**src/rtl/compare_counter_if.sv**
```systemverilog
// Bus bundle for one compare channel: config/compare write strobes, main counter view,
// interrupt acknowledge, and the channel status/target returned to the device.
interface compare_counter_if;
  logic        conf_write;
  logic        conf_ena;
  logic        conf_irqena;
  logic        conf_periodic;
  logic        comp_write;
  logic [1:0]  comp_dqm_n;
  logic [63:0] comp_data;
  logic        main_working;
  logic [63:0] main_counter;
  logic        irq_ack;
  logic        working;
  logic        irq_valid;
  logic        overrun;
  logic [63:0] comp_counter;

  modport master (
    output conf_write, conf_ena, conf_irqena, conf_periodic,
    output comp_write, comp_dqm_n, comp_data,
    output main_working, main_counter, irq_ack,
    input  working, irq_valid, overrun, comp_counter
  );

  modport slave (
    input  conf_write, conf_ena, conf_irqena, conf_periodic,
    input  comp_write, comp_dqm_n, comp_data,
    input  main_working, main_counter, irq_ack,
    output working, irq_valid, overrun, comp_counter
  );
endinterface

```
**src/rtl/compare_counter.sv**
```systemverilog
// Compare/alarm channel for the utim64 timer: raises an interrupt when the main counter hits the target.
// Define UTIM64_CMP_PERIODIC_EN to add the period register and periodic re-arm; otherwise every match is one-shot.
module compare_counter (
  input logic              clk,
  input logic              rst_n,
  compare_counter_if.slave bus
);

  typedef enum logic {
    IDLE  = 1'b0,
    ARMED = 1'b1
  } state_t;

  state_t      state;
  logic [63:0] target;
  logic        irq_en;
  logic        irq_pending;
  logic        overrun_flag;
  logic        match;

`ifdef UTIM64_CMP_PERIODIC_EN
  logic        periodic;
  logic [63:0] period;
  logic [63:0] next_target;

  assign next_target = target + period;
`endif

  assign match = (state == ARMED) && bus.main_working && (bus.main_counter == target);

  // Compare writes only land in IDLE and matches only happen in ARMED, so the two never
  // fight over the target register within one cycle.
  always_ff @(posedge clk) begin
    if (!rst_n) begin
      state        <= IDLE;
      target       <= 64'd0;
      irq_en       <= 1'b0;
      irq_pending  <= 1'b0;
      overrun_flag <= 1'b0;
`ifdef UTIM64_CMP_PERIODIC_EN
      periodic     <= 1'b0;
      period       <= 64'd0;
`endif
    end else begin
      if (bus.comp_write && (state == IDLE)) begin
        for (int h = 0; h < 2; h++) begin
          if (!bus.comp_dqm_n[h]) begin
            target[h*32 +: 32] <= bus.comp_data[h*32 +: 32];
`ifdef UTIM64_CMP_PERIODIC_EN
            period[h*32 +: 32] <= bus.comp_data[h*32 +: 32];
`endif
          end
        end
      end

      if (bus.conf_write) begin
        state        <= bus.conf_ena ? ARMED : IDLE;
        irq_en       <= bus.conf_irqena;
        overrun_flag <= 1'b0;
        if (!bus.conf_ena || bus.irq_ack) begin
          irq_pending <= 1'b0;
        end
`ifdef UTIM64_CMP_PERIODIC_EN
        periodic <= bus.conf_periodic;
        // A re-arm of an already periodic channel must not lose the pending advance.
        if (match && periodic && bus.conf_ena) begin
          target <= next_target;
        end
`endif
      end else if (match) begin
        if (irq_en) begin
          irq_pending <= 1'b1;
          if (irq_pending && !bus.irq_ack) begin
            overrun_flag <= 1'b1;
          end
        end else if (bus.irq_ack) begin
          irq_pending <= 1'b0;
        end
`ifdef UTIM64_CMP_PERIODIC_EN
        if (periodic) begin
          target <= next_target;
        end else begin
          state <= IDLE;
        end
`else
        state <= IDLE;
`endif
      end else if (bus.irq_ack) begin
        irq_pending <= 1'b0;
      end
    end
  end

  assign bus.working      = (state == ARMED);
  assign bus.irq_valid    = irq_pending;
  assign bus.overrun      = overrun_flag;
  assign bus.comp_counter = target;

endmodule
```
**src/flat_wrapper.sv**
```systemverilog
// flat-port wrapper written by rule: the top's interface ports become plain ports
module compare_counter_flat 
  (clk, rst_n, bus_conf_write, bus_conf_ena, bus_conf_irqena, bus_conf_periodic, bus_comp_write, bus_comp_dqm_n, bus_comp_data, bus_main_working, bus_main_counter, bus_irq_ack, bus_working, bus_irq_valid, bus_overrun, bus_comp_counter);
  compare_counter_if bus_i ();
  input logic clk;
  input logic rst_n;
  input wire logic [$bits(bus_i.conf_write)-1:0] bus_conf_write;
  input wire logic [$bits(bus_i.conf_ena)-1:0] bus_conf_ena;
  input wire logic [$bits(bus_i.conf_irqena)-1:0] bus_conf_irqena;
  input wire logic [$bits(bus_i.conf_periodic)-1:0] bus_conf_periodic;
  input wire logic [$bits(bus_i.comp_write)-1:0] bus_comp_write;
  input wire logic [$bits(bus_i.comp_dqm_n)-1:0] bus_comp_dqm_n;
  input wire logic [$bits(bus_i.comp_data)-1:0] bus_comp_data;
  input wire logic [$bits(bus_i.main_working)-1:0] bus_main_working;
  input wire logic [$bits(bus_i.main_counter)-1:0] bus_main_counter;
  input wire logic [$bits(bus_i.irq_ack)-1:0] bus_irq_ack;
  output wire logic [$bits(bus_i.working)-1:0] bus_working;
  output wire logic [$bits(bus_i.irq_valid)-1:0] bus_irq_valid;
  output wire logic [$bits(bus_i.overrun)-1:0] bus_overrun;
  output wire logic [$bits(bus_i.comp_counter)-1:0] bus_comp_counter;
  assign bus_i.conf_write = bus_conf_write;
  assign bus_i.conf_ena = bus_conf_ena;
  assign bus_i.conf_irqena = bus_conf_irqena;
  assign bus_i.conf_periodic = bus_conf_periodic;
  assign bus_i.comp_write = bus_comp_write;
  assign bus_i.comp_dqm_n = bus_comp_dqm_n;
  assign bus_i.comp_data = bus_comp_data;
  assign bus_i.main_working = bus_main_working;
  assign bus_i.main_counter = bus_main_counter;
  assign bus_i.irq_ack = bus_irq_ack;
  assign bus_working = bus_i.working;
  assign bus_irq_valid = bus_i.irq_valid;
  assign bus_overrun = bus_i.overrun;
  assign bus_comp_counter = bus_i.comp_counter;
  compare_counter u_core (.clk(clk), .rst_n(rst_n), .bus(bus_i));
endmodule
```
**config.mk**
```make
export PLATFORM = ihp-sg13g2
export DESIGN_NAME = compare_counter_flat
export DESIGN_NICKNAME = d
export VERILOG_FILES = /design/src/rtl/compare_counter_if.sv /design/src/rtl/compare_counter.sv /design/src/flat_wrapper.sv
export SDC_FILE = /design/constraint.sdc
export NUM_CORES = 1
export LEC_CHECK = 0
export BUFFER_PORTS_ARGS = -buffer_cell sg13g2_buf_2
export CAP_MARGIN = 20
export CORE_UTILIZATION = 27
export DETAILED_ROUTE_END_ITERATION = 8
export PLACE_DENSITY_LB_ADDON = 0.05
export SYNTH_ARGS = -nofsm -noshare
export SYNTH_HDL_FRONTEND = slang
export SYNTH_SLANG_ARGS = --single-unit
```
**constraint.sdc**
```tcl
create_clock -name clk -period 1.48 [get_ports clk]
set_input_delay 0.222 -clock clk [delete_from_list [all_inputs] [get_ports clk]]
set_output_delay 0.222 -clock clk [all_outputs]
set_load 0.03 [all_outputs]
```
==> impl_metrics.ini, run 1 <==
[clock_tree]
cts_buffer_depth = 2
cts_tree = done
clkTransAtPathRegs_ns = 0.03
cts.sinks = 68
numCtsBuffers = 17
cts-root-buf = buf_8
cts_max_level = 4
ctsHoldBuffers = 0
clock_latency_ns = 0.30

[synth]
ys.flop_type = dfrbpq_1
synth_cells = 438
yosys.area.top_type = dfrbpq_1
yosysTopAreaCellShare_pct = 49.46
avgSynthCellArea_um2 = 15.38
synth.distinct_cells = 19
syn-cell-area_um2 = 6735
synth.area.top_cells = dfrbpq_1 49%, a21oi_1 9.0%, o21ai_1 8.9%, nand2_1 7.3%, nor2b_1 6.7%
yosysSeqAreaShare_pct = 49.46
ys_seq_elements = 68
yosysWarnings = 1
synth_common_cells = 68 x dfrbpq_1, 68 x nand2_1, 67 x a21oi_1

[pwr]
p_per_area_nw_per_um2 = 548.7
peakVddDrop_v = 0.01936
power_leakage_nw = 924.1

[global_routing]
grt_pass1_wl_mm = 32.86
antenna_found_initial = 0
grt_usage_pct = 8.290
use_metal3_pct = 13.92
grt_busiest_layer = Metal2
grt-ovfl-total = 0
grt_max_degree = 17
grtUsagemetal2_pct = 19.79
gr-usage-metal4_pct = 0
first_global_vias = 4342

[route]
avgViaCountPerCell = 5.124
num_vias = 3925
finalWirelength_mm = 23.02
dr.first_iter.drc_count = 149
drtAntennaViolNets = 0
drc_errors = 0
wl_metal4_um = 102
metal3WireLength_mm = 10.80
drt-pass1-iter-count = 4
wirelength_metal2_mm = 12.12
wire_per_inst_um = 30.05

[final_layout]
multi_input_area_um2 = 3182
fin_cells = 766
fin_area_um2 = 10170
nNetsFinal = 895
register_area_um2 = 3335
drive_gt1_share_pct = 30.94
fillers = 1665
area_delta_synth_final_pct = 51.00
final_util_pct = 41.68
n_antenna_cell = 0

[timing]
relSlewSlack_pct = 90.97
worst_slack_ns = 0.09211
drv_fanout = 1
setup_viol = 0
period_share_pct = 93.78
fin_skew_ns = 0.01082
clock.fmax_ghz = 0.7205
min_period_ns = 1.388
worst_pin_slew_ns = 0.2265
final_max_slew_viol_count = 0
hold_viol = 0
whs_ns = 0.08824

[placement]
gp_congestion = 0.5392
dp.cells = 735
dpl_cell_area_um2 = 9266
dp_slack_ns = -0.1433
portBuffers = 204
hpwl_mm = 19.41

[outcome]
outcome = complete, but fails checks
violations = fanout limit

[floorplanning]
fp.dieH_um = 192.9
die_area_um2 = 37230
io_pins = 206
start_util_pct = 27.60
fp.dieW_um = 192.9
rows = 41
n_tap_cell = 0
core_area_um2 = 24400

[setup_path]
critPathLaunchType = register
crit_type = reg -> reg
required_ns = 1.65
worst_setup_path_end_kind = register
crit_fanout = 3
cp.arrival_ns = 1.56

[job]
cap_viol_max_count = 0

[min_path]
hold_class = in -> reg
## power by group
group          internal, mW  switching (mW)
Clock                  1.64           0.716
Combinational         0.250           0.334
Sequential             2.59          0.0503
Total                  4.48            1.10
## final timing paths
path / from / end / depth (start not counted) / slack, ns
min: bus_comp_data[43] / u_core.bus.comp_counter[43] / 3 / 0.09
max: u_core.bus.comp_counter[10] / u_core.bus.overrun / 7 / 0.09
min reg2reg: u_core.bus.overrun / u_core.bus.overrun / 2 / 0.30
max reg2reg: u_core.bus.comp_counter[10] / u_core.bus.overrun / 7 / 0.09
## area by class of cell
class / count / area share [%]
clock buffers: 17 / 7.368
clock inverters: 12 / 0.6423
inverters: 14 / 0.7493
multi-input cells: 327 / 31.29
flip-flops and latches: 68 / 32.79
tie cells: 68 / 4.853
repair buffers: 260 / 22.30
## logic make-up (layout without fill, tap and decap cells)
family / count (synthesis) / count (layout) / share of synthesized area, %
compound gates: 140 / 140 / 19.23
buf+inv: 42 / 303 / 4.149
flops: 68 / 68 / 49.46
simple gates: 153 / 153 / 19.72
other cells: 1 / 68 / 0.1078
xor+xnor: 34 / 34 / 7.328
## cell usage in the layout, fill, tap and decap left out
cell        n
buf_2     210
nand2_1    68
tiehi      68
a21oi_1    67
o21ai_1    66
dfrbpq_1   66
nor2b_1    50
buf_1      50
xor2_1     28
inv_1      26
buf_16     16
nor4_1     12
nor4_2      8
nand4_1     7
xnor2_1     6
nor2_1      4
a22oi_1     3
nand3_1     3
a221oi_1    3
dfrbpq_2    2
nand2b_1    1
a21o_1      1
buf_8       1
## stage by stage
| stage | TNS, ns | total power, mW |
|---|---|---|
| floorplan | 0 | 2.931 |
| global placement | -0.2294 | 3.238 |
| detailed placement | -0.3122 | 3.241 |
| CTS | 0 | 5.619 |
| global route | -0.0004894 | 5.772 |
| finish | 0 | 5.580 |
## registers in the layout, summed over array words and instances (netlist names)
| name | flops |
|---|---|
| u_core.bus.comp_counter | 64 |
| u_core.bus.irq_valid | 1 |
| u_core.bus.overrun | 1 |
| u_core.bus.working | 1 |
| u_core.irq_en | 1 |
## routing by layer
layer,vias up,share of wire [%]
Metal1,2138,-
Metal2,1766,53
Metal3,21,47
Metal4,0,0.44
Metal5,-,0
## worst max-delay path: stages, from the launching register on
cell      delay (ns)
dfrbpq_1        0.21
xor2_1          0.14
nor4_2          0.15
buf_1           0.13
nand4_1         0.14
nor4_2          0.22
nand3_1         0.16
o21ai_1         0.11
## what timing repair did
item,4_1_cts,5_1_grt
gates resized for setup,4,7
hold endpoints to repair,0,0
setup buffers,0,2
pin swaps,2,7
cloned,0,0
setup endpoints to repair,3,18
Power figures use the tool's default switching activity.
==> inputs of run 2 (changes only) <==
--- a/config.mk
+++ b/config.mk
@@ -8,6 +8,7 @@
 export BUFFER_PORTS_ARGS = -buffer_cell sg13g2_buf_2
 export CAP_MARGIN = 20
 export CORE_UTILIZATION = 27
+export CTS_BUF_LIST = sg13g2_buf_16
 export DETAILED_ROUTE_END_ITERATION = 8
 export PLACE_DENSITY_LB_ADDON = 0.05
 export SYNTH_ARGS = -nofsm -noshare
==> constraint.sdc (replaced) <==
create_clock -name clk -period 1.48 [get_ports clk]
set_input_delay 0.222 -clock clk [delete_from_list [all_inputs] [get_ports clk]]
set_output_delay 0.222 -clock clk [all_outputs]
set_load 0.01 [all_outputs]
==> run 2 against run 1 <==
Against the previous run:
- the flow still finishes with violations (fanout limit)
- combinational power fell by 9.4%
- sequential power barely moved
- critical path depth did not move
- via count rose by 0.25%
- first-iteration DRC count fell by 1.3%
- non-clock buffer count did not move
- hold slack improved by 0.086 ns
- clock-buffer cell count did not move
- largest cell class unchanged
==> impl_metrics.ini, run 2 (synthesized netlist as in run 1, its figures left out) <==
[clock_tree]
cts_buffer_depth = 2
cts.sinks = 68
cts-root-buf = buf_16
ctsHoldBuffers = 0
clock_latency_ns = 0.22
clkTransAtPathRegs_ns = 0.02
cts_max_level = 4
cts_tree = done
numCtsBuffers = 17

[final_layout]
n_antenna_cell = 0
area_delta_synth_final_pct = 51.29
nNetsFinal = 895
final_cell_mix = 210 x buf_2, 68 x nand2_1, 68 x tiehi
multi_input_area_um2 = 3182
drive_gt1_share_pct = 30.81
final_common_cell = buf_2
largest_reg_flops = 64
fillers = 1665
register_area_um2 = 3333

[route]
wire_per_inst_um = 30.02
num_vias = 3935
drc_errors = 0
drtAntennaViolNets = 0
avgViaCountPerCell = 5.137
finalWirelength_mm = 22.99
drt-pass1-iter-count = 4
dr.first_iter.drc_count = 147

[setup_path]
crit_type = reg -> reg
reg2reg_from = u_core.bus.comp_counter[10]
path_common_cell = nor4_2
r2r_end = u_core.bus.overrun
cp_slowest_cell = nor4_2
r2r.worst_path.cells = 7
cp.arrival_ns = 1.47
critPathTopFamily = simple AND/OR/NAND/NOR gates
cp_num_buf_inv = 1
critPathLaunchType = register
required_ns = 1.57
max_stage_delay_ns = 0.23
crit_chain = xor2_1 > nor4_2 > buf_1 > nand4_1 > nor4_2 > nand3_1 > o21ai_1
r2r_slack_ns = 0.09
worst_setup_path_end_kind = register
crit_fanout = 3

[global_routing]
grt_pass1_wl_mm = 32.86
first_global_vias = 4344
grt_max_degree = 17
antenna_found_initial = 0
grt_usage_pct = 8.282
grt-ovfl-total = 0

[timing]
clock.fmax_ghz = 0.7204
hold_viol = 0
whs_ns = 0.1738
relSlewSlack_pct = 90.74
worst_pin_slew_ns = 0.2321
fin_skew_ns = 0.009037
min_period_ns = 1.388
final_max_slew_viol_count = 0
setup_viol = 0
drv_fanout = 1
worst_slack_ns = 0.09196
period_share_pct = 93.79

[floorplanning]
start_util_pct = 27.60
n_tap_cell = 0
io_pins = 206
rows = 41
die_area_um2 = 37230
core_area_um2 = 24400
fp.dieW_um = 192.9
fp.dieH_um = 192.9

[pwr]
power.switching_mw = 1.046
internal-power_mw = 4.516
comb_power_share_pct = 9.5
seq_power_share_pct = 47.5
power_leakage_nw = 923.2
p_per_area_nw_per_um2 = 545.9
peakVddDrop_v = 0.01909
pwr-share-clk_pct = 43.0
switching_share_pct = 18.80

[placement]
hpwl_mm = 19.41
portBuffers = 204
dp_slack_ns = -0.1433
gp_congestion = 0.5392

[min_path]
worstHoldStart = bus_comp_data[43]
hold_class = in -> reg
min_to = u_core.bus.comp_counter[43]
worstHoldPathCells = 3

[outcome]
violations = fanout limit
outcome = complete, but fails checks

[job]
cap_viol_max_count = 0
[run 2: cell count changes in the layout (fill, tap and decap cells not counted)]
cell	before	now
buf_16	16	17
buf_8	1	0
dfrbpq_1	66	67
dfrbpq_2	2	1
[run 2: how the worst max path moves through the flow]
stage / from / endpoint / slack (ns) / cells after the start
floorplan: bus_main_counter[53] / u_core.bus.overrun / 0.38 / 6
global placement: bus_main_counter[37] / u_core.bus.overrun / -0.10 / 8
detailed placement: bus_main_counter[41] / u_core.bus.overrun / -0.14 / 8
CTS: u_core.bus.comp_counter[37] / u_core.bus.overrun / 0.004 / 7
global route: u_core.bus.comp_counter[10] / u_core.bus.overrun / -0.001 / 7
finish: u_core.bus.comp_counter[10] / u_core.bus.overrun / 0.09 / 7
[run 2: tightest hold or removal path: cells and delay by family]
kind / cells / cell delay, ns
simple gates: 1 / 0.03
compound gates: 1 / 0.05
buf+inv: 1 / 0.06
[run 2: layer usage]
metal | up-vias | track usage [%] | wire length [um] | part of all wire (%)
Metal1 | 2138 | - | - | -
Metal2 | 1780 | 19.72 | 12160 | 53
Metal3 | 17 | 13.94 | 10780 | 47
Metal4 | 0 | 0 | 52 | 0.23
Metal5 | - | 0 | 0 | 0
[run 2: what timing repair did]
action,in CTS,in global routing
pin swaps,2,7
resized for setup,4,6
setup endpoints to repair,3,18
endpoints found under the hold margin,0,0
setup buffers,0,2
[run 2: cell type report]
type | count | area share [%]
Clock buffer | 17 | 7.568
Clock inverter | 12 | 0.6410
Inverter | 14 | 0.7479
Multi-Input combinational cell | 327 | 31.23
Sequential cell | 68 | 32.71
Tie cell | 68 | 4.843
Timing Repair Buffer | 260 | 22.26
[run 2: power by group through the flow]
stage	Sequential [mW]	Clock [mW]	Combinational, mW
after floorplan	2.66	0	0.217
after global placement	2.66	0	0.524
after detailed placement	2.66	0	0.525
after CTS	2.64	2.42	0.533
after global routing	2.65	2.51	0.590
final	2.64	2.39	0.528
[run 2: per-stage QoR]
step	area, um^2	setup TNS (ns)	std cells	power, mW	utilization (%)
2_1_floorplan	7221	0	505	2.877	-
3_3_place_gp	9266	-0.2294	735	3.182	37.98
3_5_place_dp	9266	-0.3122	735	3.186	37.98
4_1_cts	10150	0	764	5.599	41.58
5_1_grt	10190	-0.001334	766	5.746	41.76
6_report	10190	0	766	5.563	41.76
